$ cat config.mk
export PLATFORM = ihp-sg13g2
export DESIGN_NAME = cella_cmd_sched
export DESIGN_NICKNAME = d
export VERILOG_FILES = /design/src/rtl/cella_pkg.sv /design/src/rtl/cella_cmd_fifo.sv /design/src/rtl/cella_cmd_sched.sv
export SDC_FILE = /design/constraint.sdc
export NUM_CORES = 1
export LEC_CHECK = 0
export BUFFER_PORTS_ARGS = -buffer_cell sg13g2_buf_1
export CORE_MARGIN = 25
export CORE_UTILIZATION = 57
export CTS_CLUSTER_DIAMETER = 80
export DETAILED_ROUTE_END_ITERATION = 10
export HOLD_SLACK_MARGIN = 0.1
export PLACE_DENSITY = 0.82
export SETUP_SLACK_MARGIN = 0.15
export SLEW_MARGIN = 20
export SYNTH_ARGS = -nofsm -noshare
export SYNTH_HDL_FRONTEND = slang
export SYNTH_SLANG_ARGS = --single-unit
export TNS_END_PERCENT = 50
$ cat constraint.sdc
create_clock -name clk -period 1.4 [get_ports clk]
set_input_delay 0 -clock clk [delete_from_list [all_inputs] [get_ports clk]]
set_output_delay 0 -clock clk [all_outputs]
set_load 0.01 [all_outputs]
$ cat src/rtl/cella_pkg.sv
// Shared definitions for the CELLA command scheduler.
// Holds the op codes, the FSM state enum, the 25-bit command payload
// and a small helper used to size the hold counter.
package cella_pkg;

  localparam int unsigned OP_W   = 2;
  localparam int unsigned BANK_W = 4;
  localparam int unsigned COL_W  = 3;
  localparam int unsigned DATA_W = 16;

  localparam logic [OP_W-1:0] OP_READ   = 2'b00;
  localparam logic [OP_W-1:0] OP_WRITE  = 2'b01;
  localparam logic [OP_W-1:0] OP_SEARCH = 2'b10;
  localparam logic [OP_W-1:0] OP_IDLE   = 2'b11;

  typedef enum logic [1:0] {
    ST_IDLE  = 2'd0,
    ST_ISSUE = 2'd1,
    ST_RESP  = 2'd2
  } state_t;

  typedef struct packed {
    logic [OP_W-1:0]   op;
    logic [BANK_W-1:0] bank;
    logic [COL_W-1:0]  col;
    logic [DATA_W-1:0] data;
  } cmd_t;

  localparam int unsigned CMD_W = $bits(cmd_t);

  // Largest of three hold lengths; sizes the issue counter.
  function automatic int unsigned max3(input int unsigned a,
                                       input int unsigned b,
                                       input int unsigned c);
    int unsigned m;
    m = a;
    if (b > m) m = b;
    if (c > m) m = c;
    return m;
  endfunction

endpackage

$ cat src/rtl/cella_cmd_fifo.sv
// Synchronous command FIFO, single-cycle push/pop, show-ahead head output.
// Ports:
//   clk, rst        clock and async active-high reset
//   push, wdata     write strobe and command (ignored when full)
//   pop             read strobe (ignored when empty)
//   rdata           command at the head of the queue
//   full, empty     occupancy flags, derived from the registered count
module cella_cmd_fifo
  import cella_pkg::*;
#(
  parameter int unsigned DEPTH = 4
) (
  input  logic clk,
  input  logic rst,
  input  logic push,
  input  cmd_t wdata,
  input  logic pop,
  output cmd_t rdata,
  output logic full,
  output logic empty
);

  localparam int unsigned AW    = $clog2(DEPTH);
  localparam int unsigned CNT_W = AW + 1;

  cmd_t             mem [DEPTH];
  logic [AW-1:0]    wr_ptr;
  logic [AW-1:0]    rd_ptr;
  logic [CNT_W-1:0] count;
  logic             do_push;
  logic             do_pop;

  assign do_push = push && !full;
  assign do_pop  = pop && !empty;
  assign full    = (count == CNT_W'(DEPTH));
  assign empty   = (count == '0);
  assign rdata   = mem[rd_ptr];

  // Pointers wrap naturally because DEPTH is a power of two.
  always_ff @(posedge clk or posedge rst) begin
    if (rst) begin
      wr_ptr <= '0;
      rd_ptr <= '0;
      count  <= '0;
    end else begin
      if (do_push) wr_ptr <= wr_ptr + AW'(1);
      if (do_pop)  rd_ptr <= rd_ptr + AW'(1);
      case ({do_push, do_pop})
        2'b10:   count <= count + CNT_W'(1);
        2'b01:   count <= count - CNT_W'(1);
        default: count <= count;
      endcase
    end
  end

  // Storage needs no reset; occupancy is tracked by count.
  always_ff @(posedge clk) begin
    if (do_push) mem[wr_ptr] <= wdata;
  end

endmodule

$ cat src/rtl/cella_cmd_sched.sv
// Command scheduler in front of the CELLA array controller.
// Queues host commands, drives each onto the array for a per-op hold
// length, captures the array result and returns one response per command.
// Ports:
//   clk, rst                         clock, async active-high reset
//   cmd_valid/cmd_ready              host command handshake
//   cmd_op/bank/col/data             command payload
//   arr_op_code/addr_bank/addr_col/data   array controller inputs
//   arr_rdata                        array result
//   rsp_valid/rsp_ready              response handshake
//   rsp_op, rsp_data                 completed op and captured result
//   busy                             work in flight or queued
module cella_cmd_sched
  import cella_pkg::*;
#(
  parameter int unsigned DEPTH  = 4,
  parameter int unsigned RD_CYC = 1,
  parameter int unsigned WR_CYC = 2,
  parameter int unsigned SR_CYC = 2
) (
  input  logic              clk,
  input  logic              rst,
  input  logic              cmd_valid,
  output logic              cmd_ready,
  input  logic [OP_W-1:0]   cmd_op,
  input  logic [BANK_W-1:0] cmd_bank,
  input  logic [COL_W-1:0]  cmd_col,
  input  logic [DATA_W-1:0] cmd_data,
  output logic [OP_W-1:0]   arr_op_code,
  output logic [BANK_W-1:0] arr_addr_bank,
  output logic [COL_W-1:0]  arr_addr_col,
  output logic [DATA_W-1:0] arr_data,
  input  logic [DATA_W-1:0] arr_rdata,
  output logic              rsp_valid,
  input  logic              rsp_ready,
  output logic [OP_W-1:0]   rsp_op,
  output logic [DATA_W-1:0] rsp_data,
  output logic              busy
);

  localparam int unsigned CNT_W = $clog2(max3(RD_CYC, WR_CYC, SR_CYC)) + 1;

  state_t           state;
  logic [CNT_W-1:0] cnt;
  cmd_t             push_cmd;
  cmd_t             head;
  logic             fifo_full;
  logic             fifo_empty;
  logic             pop;

  // Hold length for a given op; nop never enters ISSUE.
  function automatic logic [CNT_W-1:0] hold_len(input logic [OP_W-1:0] op);
    case (op)
      OP_READ:   return CNT_W'(RD_CYC);
      OP_WRITE:  return CNT_W'(WR_CYC);
      OP_SEARCH: return CNT_W'(SR_CYC);
      default:   return '0;
    endcase
  endfunction

  assign push_cmd  = '{op: cmd_op, bank: cmd_bank, col: cmd_col, data: cmd_data};
  assign cmd_ready = !fifo_full;
  assign busy      = (state != ST_IDLE) || !fifo_empty;

  // Pop only when the FSM starts the next command: from IDLE, or straight
  // out of RESP on the response handshake.
  assign pop = !fifo_empty &&
               ((state == ST_IDLE) || ((state == ST_RESP) && rsp_ready));

  cella_cmd_fifo #(
    .DEPTH (DEPTH)
  ) u_fifo (
    .clk   (clk),
    .rst   (rst),
    .push  (cmd_valid && cmd_ready),
    .wdata (push_cmd),
    .pop   (pop),
    .rdata (head),
    .full  (fifo_full),
    .empty (fifo_empty)
  );

  // Scheduler FSM with registered array and response outputs.
  always_ff @(posedge clk or posedge rst) begin
    if (rst) begin
      state         <= ST_IDLE;
      cnt           <= '0;
      arr_op_code   <= OP_IDLE;
      arr_addr_bank <= '0;
      arr_addr_col  <= '0;
      arr_data      <= '0;
      rsp_valid     <= 1'b0;
      rsp_op        <= '0;
      rsp_data      <= '0;
    end else begin
      case (state)
        ST_ISSUE: begin
          if (cnt == CNT_W'(1)) begin
            rsp_op      <= arr_op_code;
            rsp_data    <= (arr_op_code == OP_WRITE) ? '0 : arr_rdata;
            rsp_valid   <= 1'b1;
            arr_op_code <= OP_IDLE;
            state       <= ST_RESP;
          end else begin
            cnt <= cnt - CNT_W'(1);
          end
        end
        ST_RESP: begin
          if (rsp_ready) begin
            rsp_valid <= 1'b0;
            state     <= ST_IDLE;
          end
        end
        default: state <= ST_IDLE;
      endcase

      // Starting the next command overrides the IDLE/RESP defaults above.
      if (pop) begin
        if (head.op == OP_IDLE) begin
          // nop: no array activity, answer immediately
          rsp_op    <= OP_IDLE;
          rsp_data  <= '0;
          rsp_valid <= 1'b1;
          state     <= ST_RESP;
        end else begin
          arr_op_code   <= head.op;
          arr_addr_bank <= head.bank;
          arr_addr_col  <= head.col;
          arr_data      <= head.data;
          cnt           <= hold_len(head.op);
          state         <= ST_ISSUE;
        end
      end
    end
  end

endmodule

### After elaboration in Yosys (flattened, before gate mapping)

Memories as Yosys holds them, arrays and structs flattened.
Cells that the tools add are included.

* register bits after elaboration: 55
* bits in latches: 0
* RAM bits: 100
* ROM bits: 0
* bits of input ports: 45
* word-level logic and storage cells: 79
* memories kept: 1

Memory list
* u_fifo.mem: depth 4, width 25, rd ports 1, clocked after Yosys merged registers in 0, wr ports 1, RTL line cella_cmd_fifo.sv:26 `cmd_t mem [DEPTH];`

* $add $sub $neg: 5
* multipliers: 0
* divide/modulo/power cells: 0
* magnitude comparators: 0
* equality and inequality tests: 12
* shift-type cells: 0
* mux-type cells: 31
* bitwise logic cells: 1
* reductions and logical operators: 17

Operators with widths (number)
* two-way mux 16 bit: 5
* two-way mux 2 bit: 16
* equality test 2 x 1 -> 1 bit (second input constant): 5
* equality test 2 bit (second input constant): 4
* one-hot mux 2 bit (2 select lines): 2
* two-way mux 1 bit: 6
* != test 3 x 2 -> 1 bit (second input constant): 2
* one-hot mux 3 bit (2 select lines): 1
* logical AND 1 bit: 5
* adder 2 x 1 -> 2 bit (second input constant): 2
* zero test 2 bit: 2
* AND reduction 2 bit: 2
* nonzero test 2 bit: 2
* adder 3 x 1 -> 3 bit (second input constant): 1
* equality test 3 bit (second input constant): 1
* zero test 3 bit: 1
* subtractor 3 x 1 -> 3 bit (second input constant): 1
* zero test 1 bit: 2
* logical OR 1 bit: 2
* one-hot mux 1 bit (2 select lines): 1
* OR reduction 2 bit: 1
* subtractor 2 x 1 -> 2 bit (second input constant): 1
* inverter 1 bit: 1

### Longest topological paths before layout

Gate-level depths: netlist of the first run.

* depth after elaboration: 7
* gate-level depth with buffers: 8
* depth with buffers taken out: 5

### Modules after synthesis

A second synthesis of the first run with hierarchy kept.

* cell total of the unflattened synthesis: 466
* area, all modules: 12539.3 um2

Modules (own cells, without submodules)
* cella_cmd_fifo: times used 1, cells an instance 291, area an instance 8834.3 um2, seq. area each 5241.8 um2
* cella_cmd_sched: times used 1, cells an instance 175, area an instance 3705.0 um2, seq. area each 2351.5 um2

### Worst setup path before layout of the first run

Ideal clock, no wire load.

* kind: register to register
* start point: register u_fifo.rd_ptr[0]
* end point: register arr_addr_bank[2]
* library setup time: 0.122 ns
* arrival: 1.013 ns
* data required time: 1.278 ns
* path slack: 0.265 ns
* stages on the path, launching flop included: 5
* buffers on the path: 2
* period minus slack after synthesis: 1.135 ns
* cells stage by stage: dfrbpq_1 -> buf_16 -> buf_1 -> mux4_1 -> mux2_1

* word-level cells in the longest chain between the ends: 4

Ends and longest elaborated chain
* from (decl): RTL line cella_cmd_fifo.sv:28 `logic [AW-1:0] rd_ptr;`
* from (signal assigned): RTL line cella_cmd_fifo.sv:47 `if (do_pop) rd_ptr <= rd_ptr + AW'(1);`
* memory read (4 x 25 bit) *
* equality test 2 bit: RTL line cella_cmd_sched.sv:119 `if (head.op == OP_IDLE) begin`
* inverter 1 bit (no source line)
* AND reduction 2 bit (no source line)
* to (signal assigned): RTL line cella_cmd_sched.sv:127 `arr_addr_bank <= head.bank;`
* to (decl): RTL line cella_cmd_sched.sv:30 `output logic [BANK_W-1:0] arr_addr_bank,`

Every way passes the cells marked *; elsewhere a longest branch is shown, timed or not.
A chain may end at the register's enable or synchronous reset.

### Worst setup path in the final report of the first run

* start point: register u_fifo.count[0]
* end point: memory u_fifo.mem[1][1] (netlist bit)

* word-level cells in the longest chain between the ends: 6

Ends and longest elaborated chain
* from (decl): RTL line cella_cmd_fifo.sv:29 `logic [CNT_W-1:0] count;`
* from (signal assigned): RTL line cella_cmd_fifo.sv:49 `2'b10: count <= count + CNT_W'(1);`
* from (signal assigned): RTL line cella_cmd_fifo.sv:50 `2'b01: count <= count - CNT_W'(1);`
* from (signal assigned): RTL line cella_cmd_fifo.sv:51 `default: count <= count;`
* equality test 3 bit *: RTL line cella_cmd_fifo.sv:35 `assign full = (count == CNT_W'(DEPTH));`
* zero test 1 bit *: RTL line cella_cmd_fifo.sv:33, cella_cmd_sched.sv:62
* logical AND 1 bit: RTL line cella_cmd_sched.sv:75 `.push (cmd_valid && cmd_ready),`
* logical AND 1 bit *: RTL line cella_cmd_fifo.sv:33 `assign do_push = push && !full;`
* two-way mux 1 bit *: RTL line cella_cmd_fifo.sv:58 `if (do_push) mem[wr_ptr] <= wdata;`
* two-way mux 1 bit (not written as such) *: RTL line cella_cmd_fifo.sv:58
* to (decl): RTL line cella_cmd_fifo.sv:26

Marked as above.

==> flow_metrics.py, run 1 <==
metrics = {
    "timing": {
        "min_period_over_period": 0.855,
        "drv_fanout": 1,
        "rsz0062_at_grt": "true",
        "relSlewSlack": 0.884,
        "setup_viol": 0,
        "fmax_mhz": 835,
        "drv_slew": 0,
        "tns_ns": 0,
        "hold_viol": 0,
        "skew_ns": 0.00644,
        "tightest_slew_ns": 0.290,
        "period_minus_slack_ns": 1.20,
    },
    "cts": {
        "clk_latency_ns": 0.37,
        "cts.sinks": 155,
        "cts_tree": "done",
        "clk_pin_slew_ns": 0.02,
        "clock-root-buffer": "buf_8",
        "cts_buffers": 49,
        "htreeDepth": 5,
        "clk_path_buf_depth": 3,
    },
    "global_routing": {
        "grt_pass1_vias": 5031,
        "grt-ovfl-total": 0,
        "grt_max_degree": 17,
        "grtUsageTotal": 0.0780,
        "antenna_found_initial": 0,
        "grt_first_pass_wirelength_um": 35200,
    },
    "synth": {
        "synth_top_area_frac": 0.604,
        "ys_top_cells_by_area": "dfrbpq_1 60%, mux2_1 18%, mux4_1 7.6%",
        "synth_ff_type": "dfrbpq_1",
        "yosysMostFrequentCell": "dfrbpq_1",
        "synth_top_area_cell": "dfrbpq_1",
        "ys_seq_area_frac": 0.604,
        "synth_common_cells": "155 x dfrbpq_1, 123 x mux2_1, 25 x mux4_1",
        "yosysWarnings": 1,
        "ys_types": 31,
        "syn-instance-count": 459,
        "synth-seq-cells": 155,
        "netlist_area_um2": 12600,
        "syn_avg_cell_area_um2": 27.4,
    },
    "worst_setup_path": {
        "worstSetupPathType": "register to register",
        "rr_worst_depth": 5,
        "startpoint_type": "register",
        "max_stage_delay_ns": 0.30,
        "endpoint_kind": "register",
        "crit_required_ns": 1.64,
        "arrival_ns": 1.44,
        "reg2reg_from": "u_fifo.count[0]",
        "critPathSlowestCell": "or3_2",
        "critPathTopFamily": "simple AND/OR/NAND/NOR gates",
        "path_buf_inv": 1,
        "r2r_slack_ns": 0.20,
        "crit_start": "u_fifo.count[0]",
        "path_max_fanout": 8,
        "path_cells": "or3_1 -> nand2_2 -> or3_2 -> buf_2 -> mux2_1",
        "worstReg2RegEnd": "u_fifo.mem[1][1]",
    },
    "worst_hold_path": {
        "hp-start": "arr_rdata[13]",
        "hold_depth": 4,
        "hold_path.class": "input port to register",
        "holdPathEnd": "rsp_data[13]",
    },
    "placement": {
        "gp_congestion": 0.559,
        "dp_hpwl_um": 15700,
        "port_buffers": 90,
    },
    "status": {
        "status": "complete, but fails checks",
        "violations": "fanout limit",
    },
    "power_and_ir_drop": {
        "pwr-share-clk": 0.242,
        "power_density_nw_per_um2": 1240,
        "pwr-share-comb": 0.265,
        "p_switching_w": 0.00439,
        "switching_share": 0.219,
        "internal_power_w": 0.0157,
        "power_frac_seq": 0.493,
        "p_leak_nw": 467,
        "peakVddDrop_mv": 12.6,
    },
    "detailed_routing": {
        "routed_wl_um": 22500,
        "initialDrtViolationCount": 264,
        "wire_per_inst_um": 28.8,
        "vias": 4513,
        "drt_first_pass_iters": 4,
        "ant_nets": 0,
        "drc": 0,
        "via_per_inst": 5.79,
    },
    "floorplanning": {
        "chipWidth_um": 199,
        "die_area_um2": 39400,
        "taps": 0,
        "coreArea_um2": 21200,
        "die_h_um": 199,
        "rows": 38,
        "boundaryPins": 91,
        "start_util": 0.592,
    },
    "final_layout": {
        "final_core_utilization": 0.764,
        "diodes": 0,
        "finalNetCount": 822,
        "area_growth_pct": 29.0,
        "num-fill-cells": 749,
        "drive_gt1_frac": 0.110,
        "seqCellArea_um2": 7600,
        "multi_input_area_um2": 4280,
    },
    "flow_run": {
        "maxCapViolCount": 0,
    },
}
-- sequential cells by signal, summed over array words and instances (netlist names) --
register	flops
rsp_valid	1
arr_op_code	2
rsp_op	2
u_fifo.count	3
state	2
rsp_data	16
u_fifo.rd_ptr	2
arr_data	16
cnt	2
arr_addr_bank	4
arr_addr_col	3
u_fifo.wr_ptr	2
u_fifo.mem	100
-- power by group through the flow --
stage               Sequential, W  Clock (W)  Combinational (W)
global route               0.0100    0.00511            0.00575
detailed placement        0.00991          0            0.00506
floorplan                 0.00970          0            0.00432
CTS                       0.00987    0.00489            0.00530
finish                    0.00988    0.00486            0.00532
global placement          0.00982          0            0.00493
-- worst register-to-register path, delay by kind of cell, from the launching register on --
family                 cells  stage delay [ns]
buffers and inverters      1             0.14
and+or+nand+nor            3             0.57
muxes                      1             0.14
DFF                        1             0.23
-- layout by cell type, fill, tap and decap left out, drive strengths merged --
| master | synthesis | final |
|---|---|---|
| inv | 5 | 10 |
| and4 | 1 | 1 |
| buf | 35 | 208 |
| nand2 | 27 | 27 |
| nand4 | 2 | 2 |
| mux2 | 123 | 123 |
| a21oi | 21 | 21 |
| mux4 | 25 | 25 |
| nor2 | 5 | 5 |
| xor2 | 1 | 1 |
| dlygate4sd3 | 0 | 44 |
| or2 | 1 | 1 |
| and2 | 2 | 2 |
| xnor2 | 6 | 6 |
| nor3 | 5 | 5 |
| nand3b | 1 | 1 |
| tiehi | 1 | 100 |
| dfrbpq | 155 | 155 |
| nand3 | 18 | 18 |
| or3 | 3 | 3 |
| a22oi | 1 | 1 |
| nor2b | 4 | 4 |
| a221oi | 1 | 1 |
| a21o | 1 | 1 |
| o21ai | 9 | 9 |
| nand2b | 6 | 6 |
-- stage by stage --
stage               setup WS, ns  cell area, um2  power [W]  cells  hold WS, ns
floorplan                  0.229           13300     0.0140    558        0.111
global placement           0.112           13800     0.0147    666        0.176
detailed placement        0.0578           13800     0.0150    666        0.186
CTS                        0.156           16200     0.0201    774        0.172
global route               0.136           16200     0.0209    780        0.182
finish                     0.202           16200     0.0200    780        0.196
-- worst max path at each step --
stage | to | slack, ns | cells past startpoint
after floorplan | arr_addr_bank[0] | 0.23 | 1
after global placement | u_fifo.mem[1][8] | 0.11 | 6
after detailed placement | u_fifo.mem[1][8] | 0.06 | 6
after CTS | arr_data[5] | 0.16 | 3
after global routing | u_fifo.mem[1][1] | 0.14 | 6
final | u_fifo.mem[1][1] | 0.20 | 5
-- cells by family after synthesis --
family	share of synthesized area
DFF	0.604
muxes	0.253
and+or+nand+nor	0.0539
buffers and inverters	0.0561
AOI/OAI and AO/OA	0.0247
xor gates and xnor gates	0.00808
other	0.000577
-- area by class of cell --
type,count,share of cell area
repair buffers,203,0.128
multi-input cells,263,0.263
inverters,5,0.00168
clock buffers,49,0.0927
flip-flops and latches,155,0.468
tie cells,100,0.0447
clock inverters,5,0.00168
-- layer usage --
metal   up-vias  track usage  wire [um]
Metal5        -            0          0
Metal4        0            0        360
Metal3       65        0.120       9670
Metal2     2097        0.201      12400
Metal1     2351            -          -
-- repair_timing --
item | 4_1_cts | 5_1_grt
gates cloned | 0 | 0
setup buffers | 10 | 6
endpoints found under the setup margin | 108 | 76
hold buffers | 44 | 0
hold endpoints to repair | 128 | 0
resized for setup | 3 | 5
pin swaps | 3 | 1
Note: power is estimated with default switching activity, not from simulation.
==> run 2: changes to the inputs <==
CTS_BUF_LIST = sg13g2_buf_16   (was not set)
==> flow_metrics.py, run 2 (synthesis gave the netlist of run 1 again) <==
metrics = {
    "worst_hold_path": {
        "hp-start": "arr_rdata[13]",
        "hold_path.class": "input port to register",
    },
    "global_routing": {
        "antenna_found_initial": 0,
        "grtUsagemetal4": 0.000338,
        "grt-busiest-layer": "Metal2",
        "grtUsageTotal": 0.0809,
        "grt_pass1_vias": 5058,
        "grt_max_degree": 17,
        "grt-ovfl-total": 0,
        "gr-usage-metal2": 0.211,
        "grt_first_pass_wirelength_um": 36300,
        "metal3_usage": 0.122,
    },
    "floorplanning": {
        "taps": 0,
        "start_util": 0.592,
        "rows": 38,
        "die_h_um": 199,
        "boundaryPins": 91,
        "chipWidth_um": 199,
        "coreArea_um2": 21200,
        "die_area_um2": 39400,
    },
    "detailed_routing": {
        "ant_nets": 0,
        "routed-wl-metal3_um": 10200,
        "via_per_inst": 5.88,
        "initialDrtViolationCount": 284,
        "drc": 0,
        "wire_per_inst_um": 30.3,
        "wl_metal2_um": 13200,
        "drt_first_pass_iters": 4,
        "metal4_length_um": 345,
        "vias": 4605,
        "routed_wl_um": 23700,
    },
    "final_layout": {
        "top_regs": "u_fifo.mem (100), arr_data (16), rsp_data (16)",
        "area_growth_pct": 35.2,
        "seqCellArea_um2": 7600,
        "finalNetCount": 825,
        "drive_gt1_frac": 0.112,
        "num-fill-cells": 651,
        "design_area_um2": 17000,
        "multi_input_area_um2": 4280,
        "regMostFlops": "u_fifo.mem",
        "largest_register_ffs": 100,
        "layout_commonest_cell": "dfrbpq_1",
        "layout_common_cells": "153 x dfrbpq_1, 132 x buf_1, 123 x mux2_1",
        "diodes": 0,
    },
    "timing": {
        "skew_ns": 0.0152,
        "setup_viol": 0,
        "drv_fanout": 1,
        "period_minus_slack_ns": 1.20,
        "rsz0062_at_grt": "true",
        "hold_viol": 0,
        "relSlewSlack": 0.867,
        "tightest_slew_ns": 0.334,
        "tns_ns": 0,
        "drv_slew": 0,
        "min_period_over_period": 0.855,
        "fmax_mhz": 835,
    },
    "cts": {
        "cts.sinks": 155,
        "clock-root-buffer": "buf_16",
        "clk_path_buf_depth": 3,
        "cts_buffers": 49,
        "cts_tree": "done",
        "clk_pin_slew_ns": 0.02,
        "clk_latency_ns": 0.29,
        "htreeDepth": 5,
    },
    "worst_setup_path": {
        "critPathTopFamily": "simple AND/OR/NAND/NOR gates",
        "max_stage_delay_ns": 0.24,
        "path_buf_inv": 2,
        "arrival_ns": 1.36,
        "path_max_fanout": 7,
        "reg2reg_from": "u_fifo.count[1]",
        "startpoint_type": "register",
        "worstSetupPathType": "register to register",
        "path_cells": "or3_1 -> nand2_2 -> nor3_2 -> buf_4 -> buf_2 -> mux2_1",
        "endpoint_kind": "register",
        "critPathSlowestCell": "dfrbpq_1",
        "crit_required_ns": 1.56,
        "crit_start": "u_fifo.count[1]",
    },
    "placement": {
        "dp_hpwl_um": 15700,
        "placed_area_um2": 13800,
        "port_buffers": 90,
        "gp_congestion": 0.559,
    },
    "power_and_ir_drop": {
        "power_density_nw_per_um2": 1310,
        "p_leak_nw": 450,
        "peakVddDrop_mv": 23.4,
    },
    "flow_run": {
        "maxCapViolCount": 0,
    },
    "status": {
        "violations": "fanout limit",
        "status": "complete, but fails checks",
    },
}
## run 2: changes by cell type in the layout (fill, tap and decap cells not counted), sizes merged
cell / delta
buf: +3
## run 2: worst paths after layout
check | endpoint | slack, ns | depth (start not counted)
min in group asynchronous | rsp_data[7] | 0.44 | 3
setup / recovery | u_fifo.mem[0][15] | 0.20 | 6
hold / removal | rsp_data[13] | 0.27 | 4
hold reg to reg | rsp_data[1] | 0.30 | 2
max in group asynchronous | arr_addr_bank[0] | 0.56 | 5
setup reg to reg | u_fifo.mem[0][15] | 0.20 | 6
## run 2: stage by stage
step / std cells / worst slack [ns] / hold slack (ns) / total power [W] / util
after floorplan: 558 / 0.229 / 0.111 / 0.0140 / -
after global placement: 666 / 0.112 / 0.176 / 0.0147 / 0.650
after detailed placement: 666 / 0.0578 / 0.186 / 0.0150 / 0.650
after CTS: 774 / 0.151 / 0.248 / 0.0221 / 0.796
after global routing: 783 / 0.116 / 0.227 / 0.0231 / 0.801
final: 783 / 0.203 / 0.267 / 0.0222 / 0.801
## run 2: per-layer routing
metal	up-vias	part of all wire
Metal5	-	0
Metal1	2355	-
Metal2	2185	0.56
Metal3	65	0.43
Metal4	0	0.015
## run 2: area by class of cell
type / count / area share
inverters: 5 / 0.00160
clock inverters: 5 / 0.00160
clock buffers: 49 / 0.131
flip-flops and latches: 155 / 0.447
repair buffers: 206 / 0.125
multi-input cells: 263 / 0.251
tie cells: 100 / 0.0427
## run 2: where the power goes
group | switching (W) | total, W | internal, W
sequential | 0.000843 | 0.00990 | 0.00906
combinational | 0.00221 | 0.00549 | 0.00327
clock | 0.00177 | 0.00684 | 0.00507
total | 0.00483 | 0.0222 | 0.0174
## run 2: repair_timing
action | 4_1_cts | 5_1_grt
endpoints found under the setup margin | 110 | 73
resized for setup | 5 | 9
pin swaps | 3 | 1
endpoints found under the hold margin | 121 | 0
setup buffers | 10 | 9
hold buffers | 44 | 0
## run 2: tightest hold or removal path, stage by stage
cell           delay [ns]
dlygate4sd3_1        0.36
buf_1                0.07
nand3_1              0.03
a21oi_1              0.06
==> run 3: changes to the inputs <==
CORE_MARGIN = not set   (was 25)
CTS_CLUSTER_SIZE = 5   (was not set)
TNS_END_PERCENT = not set   (was 50)
==> flow_metrics.py, run 3 (synthesis gave the netlist of run 1 again) <==
metrics = {
    "floorplanning": {
        "rows": 38,
        "die_area_um2": 33700,
        "taps": 0,
        "boundaryPins": 91,
        "start_util": 0.592,
        "coreArea_um2": 21200,
        "chipWidth_um": 184,
        "die_h_um": 184,
    },
    "timing": {
        "tightest_slew_ns": 0.363,
        "skew_ns": 0.0115,
        "min_period_over_period": 0.873,
        "relSlewSlack": 0.855,
        "drv_fanout": 1,
        "fmax_mhz": 819,
        "rsz0062_at_grt": "true",
        "drv_slew": 0,
        "setup_viol": 0,
        "tns_ns": 0,
        "hold_viol": 0,
        "period_minus_slack_ns": 1.22,
    },
    "worst_setup_path": {
        "crit_required_ns": 1.56,
        "worstSetupPathType": "register to register",
        "cpMostUsedCell": "nand2_2",
        "crit_start": "u_fifo.rd_ptr[0]",
        "worstReg2RegEnd": "arr_addr_bank[2]",
        "cp-endpoint": "arr_addr_bank[2]",
        "critPathSlowestCell": "mux4_1",
        "endpoint_kind": "register",
        "startpoint_type": "register",
        "path_max_fanout": 6,
        "max_stage_delay_ns": 0.32,
        "rr_worst_depth": 5,
        "arrival_ns": 1.39,
        "crit_cells": 5,
        "path_cells": "mux4_1 -> nand2_2 -> nand2_2 -> buf_1 -> mux2_1",
        "critPathTopFamily": "multiplexers",
        "reg2reg_from": "u_fifo.rd_ptr[0]",
        "path_buf_inv": 1,
        "r2r_slack_ns": 0.18,
    },
    "global_routing": {
        "grt_first_pass_wirelength_um": 37100,
        "grtUsageTotal": 0.0978,
        "grt_max_degree": 17,
        "antenna_found_initial": 0,
        "grt_pass1_vias": 4917,
        "grt-ovfl-total": 0,
    },
    "final_layout": {
        "seqCellArea_um2": 7600,
        "finalNetCount": 813,
        "regMostFlops": "u_fifo.mem",
        "final_cells": 771,
        "layout_common_cells": "153 x dfrbpq_1, 128 x buf_1, 123 x mux2_1",
        "design_area_um2": 16800,
        "multi_input_area_um2": 4280,
        "drive_gt1_frac": 0.106,
        "top_regs": "u_fifo.mem (100), arr_data (16), rsp_data (16)",
        "num-fill-cells": 669,
        "area_growth_pct": 33.7,
        "diodes": 0,
        "largest_register_ffs": 100,
        "layout_commonest_cell": "dfrbpq_1",
    },
    "cts": {
        "clk_latency_ns": 0.29,
        "cts_tree": "done",
        "clock-root-buffer": "buf_16",
        "cts_buffers": 49,
        "clk_pin_slew_ns": 0.02,
        "cts.sinks": 155,
        "htreeDepth": 5,
        "clk_path_buf_depth": 3,
    },
    "flow_run": {
        "maxCapViolCount": 0,
    },
    "detailed_routing": {
        "routed_wl_um": 24100,
        "ant_nets": 0,
        "initialDrtViolationCount": 278,
        "via_per_inst": 6.06,
        "drc": 0,
        "drt_first_pass_iters": 4,
        "wire_per_inst_um": 31.3,
        "vias": 4674,
    },
    "power_and_ir_drop": {
        "p_leak_nw": 458,
        "power.total_w": 0.0221,
        "power_density_nw_per_um2": 1310,
        "peakVddDrop_mv": 12.7,
    },
    "placement": {
        "placed_area_um2": 13700,
        "gp_congestion": 0.474,
        "dp_hpwl_um": 15400,
        "place_inst": 659,
        "port_buffers": 90,
    },
    "worst_hold_path": {
        "hold_path.class": "input port to register",
    },
    "status": {
        "violations": "fanout limit",
        "status": "complete, but fails checks",
    },
}
## run 3: changes by cell type in the layout (fill, tap and decap cells not counted), sizes merged
cell  change
buf      -12
## run 3: repair_timing
action	in CTS	in global routing
setup buffers	7	7
gates resized for setup	5	9
hold endpoints to repair	123	0
pin swaps	2	3
endpoints found under the setup margin	75	106
hold buffers	44	0
## run 3: metal layers
metal | track usage | wire length [um] | vias to the layer above
Metal3 | 0.133 | 9220 | 128
Metal1 | - | - | 2336
Metal2 | 0.271 | 13900 | 2208
Metal5 | 0 | 41 | -
Metal4 | 0.00320 | 955 | 2
## run 3: how the worst min path moves through the flow
stage,startpoint,end,slack (ns),cells past startpoint
5_1_grt,arr_rdata[6],rsp_data[6],0.22,4
4_1_cts,arr_rdata[0],rsp_data[0],0.25,4
3_5_place_dp,arr_rdata[8],rsp_data[8],0.18,3
6_report,arr_rdata[15],rsp_data[15],0.27,4
3_3_place_gp,arr_rdata[1],rsp_data[1],0.18,3
2_1_floorplan,arr_rdata[0],rsp_data[0],0.11,2
## run 3: worst register-to-register path: stages, from the launching register on
cell and delay [ns]:
dfrbpq_1 0.25, mux4_1 0.32, nand2_2 0.08, nand2_2 0.12, buf_1 0.18, mux2_1 0.16
## run 3: layout make-up
type	count	share of cell area
Clock buffer	49	0.132
Clock inverter	5	0.00162
Inverter	5	0.00162
Multi-Input combinational cell	263	0.254
Sequential cell	155	0.451
Tie cell	100	0.0431
Timing Repair Buffer	194	0.116
## run 3: where the power goes
part / internal, W / switching (W)
registers: 0.00906 / 0.000913
logic: 0.00311 / 0.00212
clock network: 0.00507 / 0.00178
total: 0.0172 / 0.00481
## run 3: stage by stage
step                 util  worst slack, ns  hold slack (ns)
floorplan               -            0.229            0.111
global placement    0.644            0.156            0.176
detailed placement  0.644           0.0835            0.183
CTS                 0.789            0.157            0.250
global route        0.792           0.0900            0.221
finish              0.792            0.178            0.269
